<file path="config.mk">
export PLATFORM = asap7
export DESIGN_NAME = gs_row_update
export DESIGN_NICKNAME = d
export VERILOG_FILES = /design/src/rtl/gs_pkg.sv /design/src/rtl/gs_mac.sv /design/src/rtl/gs_row_update.sv
export SDC_FILE = /design/constraint.sdc
export NUM_CORES = 2
export LEC_CHECK = 0
export BUFFER_PORTS_ARGS = -buffer_cell BUFx4_ASAP7_75t_R
export CELL_PAD_IN_SITES_DETAIL_PLACEMENT = 1
export CELL_PAD_IN_SITES_GLOBAL_PLACEMENT = 1
export CORE_MARGIN = 0.75
export CORE_UTILIZATION = 54
export CORNER = WC
export DETAILED_ROUTE_END_ITERATION = 7
export PLACE_DENSITY_LB_ADDON = 0.12
export SLEW_MARGIN = 20
export SYNTH_ARGS = -nofsm -noshare
export SYNTH_HDL_FRONTEND = slang
export SYNTH_SLANG_ARGS = --single-unit
</file>
<file path="constraint.sdc">
# times in ps, capacitances in fF
create_clock -name i_clk -period 5260 [get_ports i_clk]
set_input_delay 1315 -clock i_clk [delete_from_list [all_inputs] [get_ports i_clk]]
set_output_delay 1315 -clock i_clk [all_outputs]
set_load 1 [all_outputs]
</file>
<file path="src/rtl/gs_pkg.sv">
// Shared fixed-point formats, widths and FSM states for the Gauss-Seidel row update.
package gs_pkg;

  localparam int FRAC_X = 16;
  localparam int FRAC_R = 30;
  localparam int COEF_W = 8;
  localparam int X_W    = 32;
  localparam int B_W    = 16;

  localparam logic signed [X_W-1:0] MAX_X = 32'sh7FFF_FFFF;
  localparam logic signed [X_W-1:0] MIN_X = 32'sh8000_0000;

  typedef enum logic [2:0] {
    S_IDLE,
    S_ACC,
    S_WAIT_R,
    S_MUL,
    S_SAT
  } state_t;

endpackage

</file>
<file path="src/rtl/gs_mac.sv">
// Registered signed multiply-subtract accumulator: acc <= acc - coef*xj,
// or acc <= b << FRAC_X when a new row is loaded.
module gs_mac
  import gs_pkg::*;
#(
  parameter int ACC_W = 48
) (
  input  logic                    clk,
  input  logic                    reset,
  input  logic                    load,
  input  logic signed [B_W-1:0]   b,
  input  logic                    sub_en,
  input  logic signed [COEF_W-1:0] coef,
  input  logic signed [X_W-1:0]   xj,
  output logic signed [ACC_W-1:0] acc
);

  logic signed [COEF_W+X_W-1:0] term;

  assign term = coef * xj;

  // b is an integer, so it enters the accumulator already aligned to Q.16.
  always_ff @(posedge clk or posedge reset) begin
    if (reset) begin
      acc <= '0;
    end else if (load) begin
      acc <= ACC_W'(b) << FRAC_X;
    end else if (sub_en) begin
      acc <= acc - ACC_W'(term);
    end
  end

endmodule

</file>
<file path="src/rtl/gs_row_update.sv">
// One Gauss-Seidel row update: x_new = (b - sum a_ij*x_j) * (1/a_ii), Q16.16 out.
// Define GS_ROW_SAT_EN to clamp the result to the 32-bit signed range instead of wrapping.
module gs_row_update
  import gs_pkg::*;
#(
  parameter int N     = 16,
  parameter int ACC_W = 48
) (
  input  logic        i_clk,
  input  logic        i_reset,
  input  logic        i_start,
  input  logic [15:0] i_b,
  input  logic        i_coef_valid,
  input  logic [7:0]  i_coef,
  input  logic [31:0] i_xj,
  output logic        o_coef_ready,
  input  logic        i_recip_valid,
  input  logic [31:0] i_recip,
  output logic        o_busy,
  output logic        o_valid,
  output logic [31:0] o_x_new
);

  localparam int CNT_W = $clog2(N);
  localparam int PW    = ACC_W + X_W;

  state_t                   state;
  logic [CNT_W-1:0]         count;
  logic                     recip_got;
  logic signed [X_W-1:0]    recip;
  logic signed [ACC_W-1:0]  acc;
  logic signed [PW-1:0]     prod;
  logic signed [PW-1:0]     q;
  logic [X_W-1:0]           result;
  logic                     take;
  logic                     load;
  logic                     last;
  logic                     cap;

  assign take = i_coef_valid && (state == S_ACC);
  assign load = i_start && (state == S_IDLE);
  assign last = take && (count == CNT_W'(N - 2));
  assign cap  = ((state == S_ACC) || (state == S_WAIT_R)) && !recip_got && i_recip_valid;

  assign o_busy       = (state != S_IDLE);
  assign o_coef_ready = (state == S_ACC);

  gs_mac #(.ACC_W(ACC_W)) mac (
    .clk    (i_clk),
    .reset  (i_reset),
    .load   (load),
    .b      ($signed(i_b)),
    .sub_en (take),
    .coef   ($signed(i_coef)),
    .xj     ($signed(i_xj)),
    .acc    (acc)
  );

  // Q.46 product back to Q.16; arithmetic shift floors toward -inf.
  assign q = prod >>> FRAC_R;

`ifdef GS_ROW_SAT_EN
  always_comb begin
    result = q[X_W-1:0];
    if (q > PW'(MAX_X)) begin
      result = MAX_X;
    end else if (q < PW'(MIN_X)) begin
      result = MIN_X;
    end
  end
`else
  logic unused_bits;
  assign unused_bits = ^{q[PW-1:X_W], prod[FRAC_R-1:0]};
  assign result = q[X_W-1:0];
`endif

  // A reciprocal arriving together with the last pair counts as already captured.
  always_ff @(posedge i_clk or posedge i_reset) begin
    if (i_reset) begin
      state     <= S_IDLE;
      count     <= '0;
      recip_got <= 1'b0;
      recip     <= '0;
      prod      <= '0;
      o_valid   <= 1'b0;
      o_x_new   <= '0;
    end else begin
      o_valid <= 1'b0;
      if (cap) begin
        recip     <= $signed(i_recip);
        recip_got <= 1'b1;
      end
      case (state)
        S_IDLE: begin
          if (i_start) begin
            state     <= S_ACC;
            count     <= '0;
            recip_got <= 1'b0;
          end
        end
        S_ACC: begin
          if (take) begin
            count <= count + 1'b1;
            if (last) begin
              state <= (recip_got || i_recip_valid) ? S_MUL : S_WAIT_R;
            end
          end
        end
        S_WAIT_R: begin
          if (i_recip_valid) begin
            state <= S_MUL;
          end
        end
        S_MUL: begin
          prod  <= PW'(acc) * PW'(recip);
          state <= S_SAT;
        end
        S_SAT: begin
          o_x_new <= result;
          o_valid <= 1'b1;
          state   <= S_IDLE;
        end
        default: state <= S_IDLE;
      endcase
    end
  end

endmodule

</file>
<file path="asap7_excerpts/config.mk">
# From asap7/config.mk (excerpt)
# The design's config.mk overrides what is set with ?=.
export DONT_USE_CELLS          = *x1p*_ASAP7* *xp*_ASAP7*
export DONT_USE_CELLS          += SDF* ICG*
export IO_PLACER_H             ?= M4
export IO_PLACER_V             ?= M5
export PLACE_DENSITY ?= 0.60
export MIN_ROUTING_LAYER       ?= M2
export MIN_CLK_ROUTING_LAYER   ?= M4
export MAX_ROUTING_LAYER       ?= M7
</file>
<file path="asap7_excerpts/tech.lef">
# From asap7/lef/asap7_tech_1x_201209.lef (excerpt)
LAYER M2
  TYPE ROUTING ;
  DIRECTION HORIZONTAL ;
  WIDTH 0.018 ;
  PITCH 0.045 0.036 ;
END M2
LAYER M3
  TYPE ROUTING ;
  DIRECTION VERTICAL ;
  PITCH 0.036 ;
  WIDTH 0.018 ;
END M3
LAYER M4
  TYPE ROUTING ;
  DIRECTION HORIZONTAL ;
  PITCH 0.048 ;
  WIDTH 0.024 ;
END M4
LAYER M5
  TYPE ROUTING ;
  DIRECTION VERTICAL ;
  PITCH 0.048 ;
  WIDTH 0.024 ;
END M5
LAYER M6
  TYPE ROUTING ;
  DIRECTION HORIZONTAL ;
  PITCH 0.064 ;
  WIDTH 0.032 ;
END M6
LAYER M7
  TYPE ROUTING ;
  DIRECTION VERTICAL ;
  PITCH 0.064 ;
  WIDTH 0.032 ;
  TYPE ROUTING ;
  DIRECTION VERTICAL ;
END M7
# From asap7/lef/asap7sc7p5t_28_R_1x_220121a.lef (excerpt)
SITE asap7sc7p5t
  CLASS CORE ;
  SIZE 0.054 BY 0.270 ;
END asap7sc7p5t
</file>
<file path="asap7_excerpts/setRC.tcl">
# From asap7/setRC.tcl (excerpt)
# kohm/um and fF/um, for estimates until the routed wires are extracted.
set_layer_rc -layer M2 -resistance 4.62311E-02 -capacitance 1.84542E-01
set_layer_rc -layer M3 -resistance 3.63251E-02 -capacitance 1.53955E-01
set_layer_rc -layer M4 -resistance 2.03083E-02 -capacitance 1.89434E-01
set_layer_rc -layer M5 -resistance 1.93005E-02 -capacitance 1.71593E-01
set_layer_rc -layer M6 -resistance 1.18619E-02 -capacitance 1.76146E-01
set_layer_rc -layer M7 -resistance 1.25311E-02 -capacitance 1.47030E-01
set_wire_rc -signal -resistance 3.23151E-02 -capacitance 1.73323E-01
set_wire_rc -clock -resistance 5.13971E-02 -capacitance 1.44549E-01
</file>
<file path="asap7_excerpts/cells.lib">
/* Parts of the Liberty data used for synthesis and timing (excerpt, values as in the source). It
   holds, for a selection of cell families, the type with the most total area after synthesis. Some
   cells of the worst setup path after layout are included. Delay tables are given for some arcs of
   that path, cut to the rows and columns near its slews and loads. All files have the units and
   conditions of the first. Other cells, attributes and tables are omitted. */
/* asap7/lib/NLDM/asap7sc7p5t_AO_RVT_SS_nldm_211120.lib.gz */
library (asap7sc7p5t_AO_RVT_SS_nldm_211120) {
  delay_model : table_lookup;
  capacitive_load_unit (1,ff);
  leakage_power_unit : "1pW";
  time_unit : "1ps";
  voltage_unit : "1V";
  input_threshold_pct_fall : 50;
  input_threshold_pct_rise : 50;
  nom_temperature : 100;
  nom_voltage : 0.63;
  output_threshold_pct_fall : 50;
  output_threshold_pct_rise : 50;
  slew_lower_threshold_pct_fall : 10;
  slew_lower_threshold_pct_rise : 10;
  slew_upper_threshold_pct_fall : 90;
  slew_upper_threshold_pct_rise : 90;
  operating_conditions (PVT_0P63V_100C) {
    process : 1;
    temperature : 100;
    voltage : 0.63;
  }
  lu_table_template (delay_template_7x7_x1) {
    variable_1 : input_net_transition;
    variable_2 : total_output_net_capacitance;
  }
  cell (AO211x2_ASAP7_75t_R) {
    area : 0.23328;
    pin (Y) {
      direction : output;
      function : "(A1 * A2) + (B) + (C)";
      timing () {
        related_pin : "A1";
        timing_sense : positive_unate;
        timing_type : combinational;
        cell_fall (delay_template_7x7_x1) {
          index_1 ("10, 20, 40");
          index_2 ("1.44, 2.88");
          values ( \
            "37.4046, 42.6757", \
            "39.4291, 44.7", \
            "42.94, 48.2867" \
          );
        }
      }
    }
    pin (A1) {
      direction : input;
      capacitance : 0.843544;
      rise_capacitance : 0.834482;
      fall_capacitance : 0.843544;
    }
    pin (A2) {
      direction : input;
      capacitance : 0.793978;
      rise_capacitance : 0.789468;
      fall_capacitance : 0.793978;
    }
    pin (B) {
      direction : input;
      capacitance : 0.768002;
      rise_capacitance : 0.759513;
      fall_capacitance : 0.768002;
    }
    pin (C) {
      direction : input;
      capacitance : 0.807729;
      rise_capacitance : 0.807729;
      fall_capacitance : 0.805662;
    }
  }
}
/* asap7/lib/NLDM/asap7sc7p5t_INVBUF_RVT_SS_nldm_220122.lib.gz */
library (asap7sc7p5t_INVBUF_RVT_SS_nldm_211120) {
  lu_table_template (delay_template_7x7_x1) {
    variable_1 : input_net_transition;
    variable_2 : total_output_net_capacitance;
  }
  cell (BUFx2_ASAP7_75t_R) {
    area : 0.0729;
    pin (Y) {
      direction : output;
      function : "A";
      timing () {
        related_pin : "A";
        timing_sense : positive_unate;
        timing_type : combinational;
        cell_fall (delay_template_7x7_x1) {
          index_1 ("20, 40, 80");
          index_2 ("5.76, 11.52, 23.04");
          values ( \
            "45.5072, 60.0092, 88.1342", \
            "52.5143, 66.8659, 94.9252", \
            "64.2226, 78.8034, 106.827" \
          );
        }
      }
    }
    pin (A) {
      direction : input;
      capacitance : 0.5065;
      rise_capacitance : 0.5065;
      fall_capacitance : 0.506375;
    }
  }
  cell (INVx1_ASAP7_75t_R) {
    area : 0.04374;
    leakage_power () {
      value : 707.158;
    }
    pin (Y) {
      direction : output;
      function : "!A";
    }
    pin (A) {
      direction : input;
      capacitance : 0.578766;
      rise_capacitance : 0.578766;
      fall_capacitance : 0.578112;
    }
  }
}
/* asap7/lib/NLDM/asap7sc7p5t_OA_RVT_SS_nldm_211120.lib.gz */
library (asap7sc7p5t_OA_RVT_SS_nldm_211120) {
  lu_table_template (delay_template_7x7_x1) {
    variable_1 : input_net_transition;
    variable_2 : total_output_net_capacitance;
  }
  cell (OA21x2_ASAP7_75t_R) {
    area : 0.10206;
    pin (Y) {
      direction : output;
      function : "(A1 * B) + (A2 * B)";
      timing () {
        related_pin : "A1";
        timing_sense : positive_unate;
        timing_type : combinational;
        cell_fall (delay_template_7x7_x1) {
          index_1 ("20, 40, 80");
          index_2 ("1.44, 2.88");
          values ( \
            "39.8877, 45.1951", \
            "44.634, 49.9064", \
            "52.34, 57.9114" \
          );
        }
      }
    }
    pin (A1) {
      direction : input;
      capacitance : 0.513005;
      rise_capacitance : 0.508331;
      fall_capacitance : 0.513005;
    }
    pin (A2) {
      direction : input;
      capacitance : 0.542924;
      rise_capacitance : 0.542924;
      fall_capacitance : 0.542145;
    }
    pin (B) {
      direction : input;
      capacitance : 0.531608;
      rise_capacitance : 0.531608;
      fall_capacitance : 0.525547;
    }
  }
}
/* asap7/lib/NLDM/asap7sc7p5t_SEQ_RVT_SS_nldm_220123.lib */
library (asap7sc7p5t_SEQ_RVT_SS_nldm_220123) {
  cell (DFFASRHQNx1_ASAP7_75t_R) {
    area : 0.37908;
    leakage_power () {
      value : 4004.39;
    }
    pin (QN) {
      direction : output;
      function : "IQN";
    }
    pin (CLK) {
      direction : input;
      capacitance : 0.433982;
      rise_capacitance : 0.433982;
      fall_capacitance : 0.433396;
    }
    pin (D) {
      direction : input;
      capacitance : 0.527811;
      rise_capacitance : 0.527811;
      fall_capacitance : 0.521693;
    }
    pin (RESETN) {
      direction : input;
      capacitance : 0.704025;
      rise_capacitance : 0.704025;
      fall_capacitance : 0.701066;
    }
    pin (SETN) {
      direction : input;
      capacitance : 1.02641;
      rise_capacitance : 1.02641;
      fall_capacitance : 1.0259;
    }
    ff (IQN,IQNN) {
      clear : "!SETN";
      clocked_on : "CLK";
      next_state : "!D";
      preset : "!RESETN";
    }
  }
}
/* asap7/lib/NLDM/asap7sc7p5t_SIMPLE_RVT_SS_nldm_211120.lib.gz */
library (asap7sc7p5t_SIMPLE_RVT_SS_nldm_211120) {
  lu_table_template (delay_template_7x7_x1) {
    variable_1 : input_net_transition;
    variable_2 : total_output_net_capacitance;
  }
  cell (FAx1_ASAP7_75t_R) {
    area : 0.20412;
    leakage_power () {
      value : 2874.07;
    }
    pin (CON) {
      direction : output;
      function : "(!A * !B) + (!A * !CI) + (!B * !CI)";
    }
    pin (SN) {
      direction : output;
      function : "(A * B * !CI) + (A * !B * CI) + (!A * B * CI) + (!A * !B * !CI)";
      timing () {
        related_pin : "B";
        timing_sense : non_unate;
        timing_type : combinational;
        cell_fall (delay_template_7x7_x1) {
          index_1 ("40, 80");
          index_2 ("1.44, 2.88, 5.76");
          values ( \
            "88.9363, 132.965, 219.798", \
            "101.412, 144.826, 231.718" \
          );
        }
      }
    }
    pin (A) {
      direction : input;
      capacitance : 1.68142;
      rise_capacitance : 1.68142;
      fall_capacitance : 1.67812;
    }
    pin (B) {
      direction : input;
      capacitance : 1.83977;
      rise_capacitance : 1.83875;
      fall_capacitance : 1.83977;
    }
    pin (CI) {
      direction : input;
      capacitance : 1.3961;
      rise_capacitance : 1.3915;
      fall_capacitance : 1.3961;
    }
  }
  cell (NAND2x1_ASAP7_75t_R) {
    area : 0.08748;
    pin (Y) {
      direction : output;
      function : "(!A) + (!B)";
      timing () {
        related_pin : "A";
        timing_sense : negative_unate;
        timing_type : combinational;
        cell_rise (delay_template_7x7_x1) {
          index_1 ("40, 80, 160");
          index_2 ("1.44, 2.88, 5.76");
          values ( \
            "32.5429, 42.1174, 60.3528", \
            "44.0199, 56.3233, 75.6876", \
            "59.9014, 76.6312, 102.907" \
          );
        }
      }
    }
    pin (A) {
      direction : input;
      capacitance : 0.924899;
      rise_capacitance : 0.924899;
      fall_capacitance : 0.89242;
    }
    pin (B) {
      direction : input;
      capacitance : 0.924444;
      rise_capacitance : 0.924352;
      fall_capacitance : 0.924444;
    }
  }
  cell (NOR2x1_ASAP7_75t_R) {
    area : 0.08748;
    leakage_power () {
      value : 1352.53;
    }
    pin (Y) {
      direction : output;
      function : "(!A * !B)";
    }
    pin (A) {
      direction : input;
      capacitance : 0.940205;
      rise_capacitance : 0.913092;
      fall_capacitance : 0.940205;
    }
    pin (B) {
      direction : input;
      capacitance : 0.955654;
      rise_capacitance : 0.955654;
      fall_capacitance : 0.953931;
    }
  }
  cell (OR3x1_ASAP7_75t_R) {
    area : 0.08748;
    pin (Y) {
      direction : output;
      function : "(A) + (B) + (C)";
      timing () {
        related_pin : "A";
        timing_sense : positive_unate;
        timing_type : combinational;
        cell_fall (delay_template_7x7_x1) {
          index_1 ("20, 40, 80");
          index_2 ("0.72, 1.44, 2.88");
          values ( \
            "43.2267, 48.7517, 57.772", \
            "48.7704, 54.2611, 63.2867", \
            "58.1873, 64.1409, 73.3708" \
          );
        }
      }
    }
    pin (A) {
      direction : input;
      capacitance : 0.549179;
      rise_capacitance : 0.549179;
      fall_capacitance : 0.548439;
    }
    pin (B) {
      direction : input;
      capacitance : 0.510903;
      rise_capacitance : 0.504309;
      fall_capacitance : 0.510903;
    }
    pin (C) {
      direction : input;
      capacitance : 0.511424;
      rise_capacitance : 0.50249;
      fall_capacitance : 0.511424;
    }
  }
  cell (XNOR2x2_ASAP7_75t_R) {
    area : 0.16038;
    leakage_power () {
      value : 3279.96;
    }
    pin (Y) {
      direction : output;
      function : "(A * B) + (!A * !B)";
    }
    pin (A) {
      direction : input;
      capacitance : 0.902191;
      rise_capacitance : 0.901377;
      fall_capacitance : 0.902191;
    }
    pin (B) {
      direction : input;
      capacitance : 0.858791;
      rise_capacitance : 0.858791;
      fall_capacitance : 0.773648;
    }
  }
}
</file>
# After elaboration in Yosys (flattened, before gate mapping)
# Index checks and enable logic that the tools add are counted.
# Widths: inputs -> output; s select.
# totals
register_bits	183
inputBits	93
output_inout_bits	35
word_cells	50
# classes
n_addsub	2
n_mul	2
eq_ne	9
mux	15
reduce_logical	14
# ops
op	count
$mux 48	2
$mul 48x32->62	1
$sub 48x40->48	1
$mul 8x32->40	1
$mux 3	4
$pmux 3 s4	1
$mux 4	2
$pmux 4 s2	1
$eq 3x2->1 const B	2
$logic_and 1x1->1	5
$mux 1	5
$add 4x1->4 const B	1
$eq 4x4->1 const B	1
$ne 2x1->1 const B	2
$ne 2x2->1 const B	2
$reduce_and 4->1	1
$reduce_bool 2->1	2
$eq 3x1->1 const B	1
$eq 3x3->1 const B	1
$logic_not 3->1	1
$reduce_and 3->1	1
$reduce_bool 3->1	1
$logic_or 1x1->1	2
$logic_not 1->1	1

# Depth between registers and ports, before layout
# depth
word_depth	7
mapped_depth	32

# Modules after synthesis
# Synthesis repeated with hierarchy kept, for this count alone.
# hier_totals
hier_cells	8351
hier_area_um2	863.238
# by_module_without_submodules
module	n_inst	cells_per_inst	area_per_inst_um2	seq_area_each_um2
gs_row_update	1	6636	677.591	39.803
gs_mac	1	1715	185.647	18.196

# Worst setup path before layout
# Ideal clock, no wire load.
# synth_timing
path_kind	input to register
start	input i_coef[0]
end	register mac.acc[46]
setup_time_ps	13.0
t_arrival_ps	2729.8
required_ps	5247.0
slack_ps	2517.2
path_stages	30
n_path_buf	2
path_cell_list	BUFx2 > BUFx2 > NAND2x1 > FAx1 > FAx1 > XOR2x2 > FAx1 > INVx1 > FAx1 > MAJx2 > MAJx2 > INVx1 > FAx1 > INVx1 > FAx1 > INVx1 > FAx1 > MAJx2 > MAJx2 > OA21x2 > OR3x1 > AO21x1 > AO211x2 > AO21x1 > AO21x1 > AO221x1 > OA21x2 > OAI22x1 > XNOR2x2 > AO221x1
# synth_via
elab_chain_len	4
# synth_lines
element	line_no	rtl
start, declared	gs_row_update.sv:14	input logic [7:0] i_coef,
$mul 8x32->40	gs_mac.sv:20	assign term = coef * xj;
$sub 48x40->48	gs_mac.sv:29	acc <= acc - ACC_W'(term);
$mux 48	gs_mac.sv:28	end else if (sub_en) begin
$mux 48	gs_mac.sv:26	end else if (load) begin
end signal, assigned	gs_mac.sv:27	acc <= ACC_W'(b) << FRAC_X;
end signal, assigned	gs_mac.sv:29	
end, declared	gs_mac.sv:15	output logic signed [ACC_W-1:0] acc
# No other way between the ends. The select of a mux whose other input is x is not followed.
# A chain may end at the register's enable or synchronous reset.

# Final worst setup path
# layout_timing
start	input i_coef[2]
end	register mac.acc[46]
# The elaborated chain is that of the path after synthesis.

# The excerpt's cells in the synthesized netlist
# synth_cells_by_type
cell_type	count	total_area_um2
FAx1	1484	302.914
INVx1	2817	123.216
NOR2x1	1308	114.424
DFFASRHQNx1	153	57.999
XNOR2x2	265	42.501
BUFx2	457	33.315
NAND2x1	346	30.268
OA21x2	156	15.921
OR3x1	115	10.060
AO211x2	2	0.467
types not in the excerpt (35)	1026	114.103
all cells	8129	845.188

# Cell delays on the worst setup path of the routed design
# Loads are pin plus wire capacitance. Wire resistance can move a delay away from a plain table lookup.
# layout_path_start
path_kind	input to register
port_arrival_ps	1315.0
# layout_arcs
cell_type	arc	edge_in_out	input_wire_delay_ps	input_transition_ps	fanout	load_fF	arc_delay_ps	t_out_ps
BUFx4	A to Y	fall to fall	0.0	0.1	18	19.45	59.8	1374.8
BUFx2	A to Y	fall to fall	7.9	71.4	16	17.41	87.7	1470.4
NAND2x1	A to Y	fall to rise	7.2	103.7	1	1.45	48.7	1526.4
FAx1	CI to SN	rise to fall	0.1	52.7	1	1.74	100.7	1627.1
FAx1	A to SN	fall to rise	0.1	88.5	2	1.90	104.6	1731.9
XNOR2x2	A to Y	rise to fall	0.3	113.7	1	1.46	76.4	1808.6
FAx1	CI to CON	fall to rise	0.1	20.6	1	0.72	32.2	1840.9
FAx1	CON to SN	rise to fall	0.0	61.0	1	0.69	27.9	1868.8
INVx1	A to Y	fall to rise	0.1	48.3	1	1.95	32.5	1901.4
FAx1	B to SN	rise to fall	0.1	40.4	2	2.23	112.4	2014.0
MAJx2	B to Y	fall to fall	0.3	110.6	1	0.60	67.3	2081.5
INVx1	A to Y	fall to rise	0.0	17.4	1	1.74	20.9	2102.5
[6 not listed]	-	-	-	-	-	-	-	-
MAJx2	C to Y	fall to fall	0.1	20.5	2	1.71	46.7	2373.9
OA21x2	A1 to Y	fall to fall	0.2	23.7	3	2.48	44.5	2418.5
OR3x1	A to Y	fall to fall	0.2	23.3	2	1.59	50.5	2469.2
AO21x1	A2 to Y	fall to fall	0.2	27.8	2	1.98	42.3	2511.7
AO211x2	A1 to Y	fall to fall	0.3	28.1	2	1.41	40.7	2552.8
AO21x1	A1 to Y	fall to fall	0.2	16.5	3	3.17	46.8	2599.7
AO21x1	A1 to Y	fall to fall	0.3	40.1	2	1.83	46.6	2646.7
AO221x1	B2 to Y	fall to fall	0.4	26.8	3	2.81	61.4	2708.4
OA21x2	A1 to Y	fall to fall	0.4	40.6	2	2.81	49.7	2758.4
OAI22x1	B2 to Y	fall to rise	0.2	25.0	1	0.99	25.2	2783.9
XNOR2x2	B to Y	rise to fall	0.1	35.0	1	0.52	56.4	2840.4
AO221x1	B1 to Y	fall to fall	0.0	14.2	1	0.56	42.2	2882.6
# layout_capture
t_arrival_ps	2882.7
required_ps	5365.4
slack_ps	2482.7

==> flow_summary_export.csv <==
group,metric,value,unit
sta,fmax,0.360,GHz
setup_path,endpoint_kind_of_the_worst_setup_timing_path,"flip-flop",
logic_synthesis,synth.top_cells.by_count,"INVx1, FAx1, NOR2x1",
logic_synthesis,yosys_register_bits,153,
logic_synthesis,synth_top_cell_area_share,0.358,
place,placement.io_buffers,127,
sta,final_count_of_hold_timing_violations,0,
flow_run,maxCapViolCount,0,
sta,grt_setup_unrepaired,"false",
status,outcome,"finished clean",
layout,drive_gt1_frac,0.179,
sta,timing.slew.headroom,0.204,
grt,number_of_global_route_vias_before_repair,59000,
grt,overflow_after_grt,0,
clock_tree,clock_latency,126,ps
layout,area_growth,2.27,%
logic_synthesis,post_synthesis_mean_instance_area,0.104,um^2
layout,number_of_antenna_diodes,0,
clock_tree,clock_tree.root_cell,"BUFx8",
setup_path,worst-path-max-fanout,18,
clock_tree,post-cts-setup-buffers,0,
routing,drt_pre_antenna_iters,5,
setup_path,timing.reg2reg.setup_slack,3318,ps
sta,setup_viol_count_final,0,
setup_path,critPathKind,"primary input to flip-flop",
logic_synthesis,synth-async-reset-ratio,1.00,
worst_hold_path,worstHoldEndpoint,"o_x_new[6]$_DFFE_PP0P_",
die,die_span_in_y,41.1,um
worst_hold_path,min_path_cells,2,
sta,report.final.slew_viol_count,0,
clock_tree,holdBufCountCts,0,
setup_path,cp-start-kind,"primary input",
die,floorplan.rows,146,
logic_synthesis,yosysMostFrequentCell,"INVx1",
clock_tree,cts_tree,"done",
sta,layout_worst_path_cycle_share,0.528,
setup_path,required,5365,ps
routing,wire_per_inst,2.32,um
logic_synthesis,netlist_instances,8129,
clock_tree,clkSlewWorstSetupHoldPaths,21,ps
setup_path,rr_startpoint,"recip[4]$_DFFE_PP0P_",
logic_synthesis,netlist_top_cells_area,"FAx1, INVx1, NOR2x1, DFFASRHQNx1, XNOR2x2",
die,floorplan.core_area,1560,um^2
logic_synthesis,yosys.area.top_type,"FAx1",
die,die-width,41.1,um
clock_tree,cts-resized-gates,0,
clock_tree,cts_max_path_buffers,2,
logic_synthesis,synth_top_flop_cell,"DFFASRHQNx1",
clock_tree,cts.htree.levels,4,
setup_path,cpMostUsedCell,"FAx1",
grt,largest_net_degree_at_the_start_of_global_routing,65,
setup_path,worst_ep_arrival_time,2883,ps
place,place.detailed.hpwl,16.7,mm
worst_hold_path,worst_hold_startpoint,"prod[36]$_DFFE_PP0P_",
logic_synthesis,ys_seq_area_frac,0.0686,
grt,grt_util_all_layers,0.146,
die,floorplan.initialDensity,0.542,
routing,drt_iter0_drc,1243,
logic_synthesis,ys_types,45,
clock_tree,cts-buffers-inserted,17,
routing,detailroute.via_count,57300,
setup_path,cp_slowest_stage_delay,112,ps
setup_path,r2r_end,"prod[59]$_DFFE_PP0P_",
layout,num-nets-final,9683,
logic_synthesis,netlist_area,845,um^2
routing,viasPerCell,6.76,
sta,skew,11.5,ps
routing,drc_errors,0,
die,design.die.area,1690,um^2
routing,wl,19.7,mm
sta,period_needed,2777,ps
logic_synthesis,synthesis.yosys.warnings,1,
worst_hold_path,min-delay-path-class,"flip-flop to flip-flop",
die,num_io_pins,128,
sta,totalNegativeSetupSlack,0,ps
grt,wire_length_of_the_first_global_routing_pass,31.5,mm
setup_path,worst-r2r-cell-count,28,
sta,worst_pin_slew,255,ps
clock_tree,clkSinkCount,153,
place,finalWeightedCongestion,0.599,
setup_path,critical-path-slowest-cell,"FAx1",
routing,antenna_violating_nets_post_route,0,
-- per-layer routing --
metal	vias up	part of all wire	track usage	wire length (um)
M1	18800	-	-	-
M2	35000	0.34	0.341	6600
M3	3343	0.53	0.314	10400
M4	154	0.12	0.0357	2340
M5	2	0.016	0.0185	324
M6	0	0.00010	0	2
M7	-	0	0	0
-- final cells by class --
type	count	area [um^2]
Clock buffer	18	5.51
Clock inverter	14	3.60
Fill cell	12400	694
Inverter	2817	123
Multi-Input combinational cell	4694	630
Sequential cell	153	58.0
Tap cell	366	10.7
Tie cell	153	6.69
Timing Repair Buffer	270	26.7
-- cell families (layout without fill, tap and decap cells) --
group / after synthesis / in the layout / share of synthesized area
buffers and inverters: 3281 / 3119 / 0.186
and+or+nand+nor: 2283 / 2283 / 0.237
AOI/OAI and AO/OA: 385 / 385 / 0.0506
DFF: 153 / 153 / 0.0686
adders and majority gates: 1606 / 1606 / 0.377
xor gates and xnor gates: 420 / 420 / 0.0799
other: 1 / 153 / 0.0000518
-- worst max-delay path: cells and delay by family --
family	cells	cell delay, ps
AO/OA/AOI/OAI	9	399
XOR/XNOR	2	133
adder cells (fa/ha/maj)	10	656
buffers and inverters	6	260
AND/OR/NAND/NOR	2	99
-- flip-flops by register name, summed over array words and instances (netlist names) --
register / count
o_x_new: 32
state: 3
o_valid: 1
mac.acc: 48
count: 4
prod: 32
recip: 32
recip_got: 1
-- worst max-delay path by stage --
| stage | from | end | slack (ps) | cells after the start |
|---|---|---|---|---|
| global route | i_coef[2] | mac.acc[46]$_DFFE_PP0P_ | 2430 | 29 |
| global placement | i_coef[2] | mac.acc[46]$_DFFE_PP0P_ | 2375 | 29 |
| finish | i_coef[2] | mac.acc[46]$_DFFE_PP0P_ | 2483 | 29 |
| floorplan | i_coef[0] | mac.acc[46]$_DFFE_PP0P_ | 2517 | 30 |
| CTS | i_coef[2] | mac.acc[46]$_DFFE_PP0P_ | 2491 | 29 |
| detailed placement | i_coef[2] | mac.acc[46]$_DFFE_PP0P_ | 2357 | 29 |
-- cells in the final DEF (no fill, tap or decap), drive strengths merged, types with 12 or more instances in the layout --
master / netlist / final
OR4: 12 / 12
TIEHI: 1 / 153
FA: 1484 / 1484
AO21: 87 / 87
AND2: 197 / 197
DFFASRHQN: 153 / 153
INV: 2817 / 2822
OR3: 115 / 115
OR2: 235 / 235
AO221: 22 / 22
AND3: 47 / 47
BUF: 464 / 288
NAND2: 346 / 346
OA21: 156 / 156
AO32: 26 / 26
AOI21: 17 / 17
XOR2: 145 / 145
NOR2: 1308 / 1308
OAI21: 33 / 33
XNOR2: 275 / 275
MAJ: 122 / 122
-- per-stage QoR --
| stage | cell area (um^2) | util | cells | setup WS (ps) | hold slack (ps) |
|---|---|---|---|---|---|
| floorplan | 852 | - | 8281 | 2517 | 99.2 |
| global placement | 853 | 0.547 | 8433 | 2375 | 96.7 |
| detailed placement | 854 | 0.548 | 8445 | 2357 | 97.6 |
| CTS | 863 | 0.554 | 8477 | 2491 | 95.5 |
| global route | 864 | 0.555 | 8485 | 2430 | 102 |
| finish | 864 | 0.555 | 8485 | 2483 | 97.8 |
Power is not shown: default switching activity piles up to over one toggle a cycle in this logic, so the estimate is an artifact.
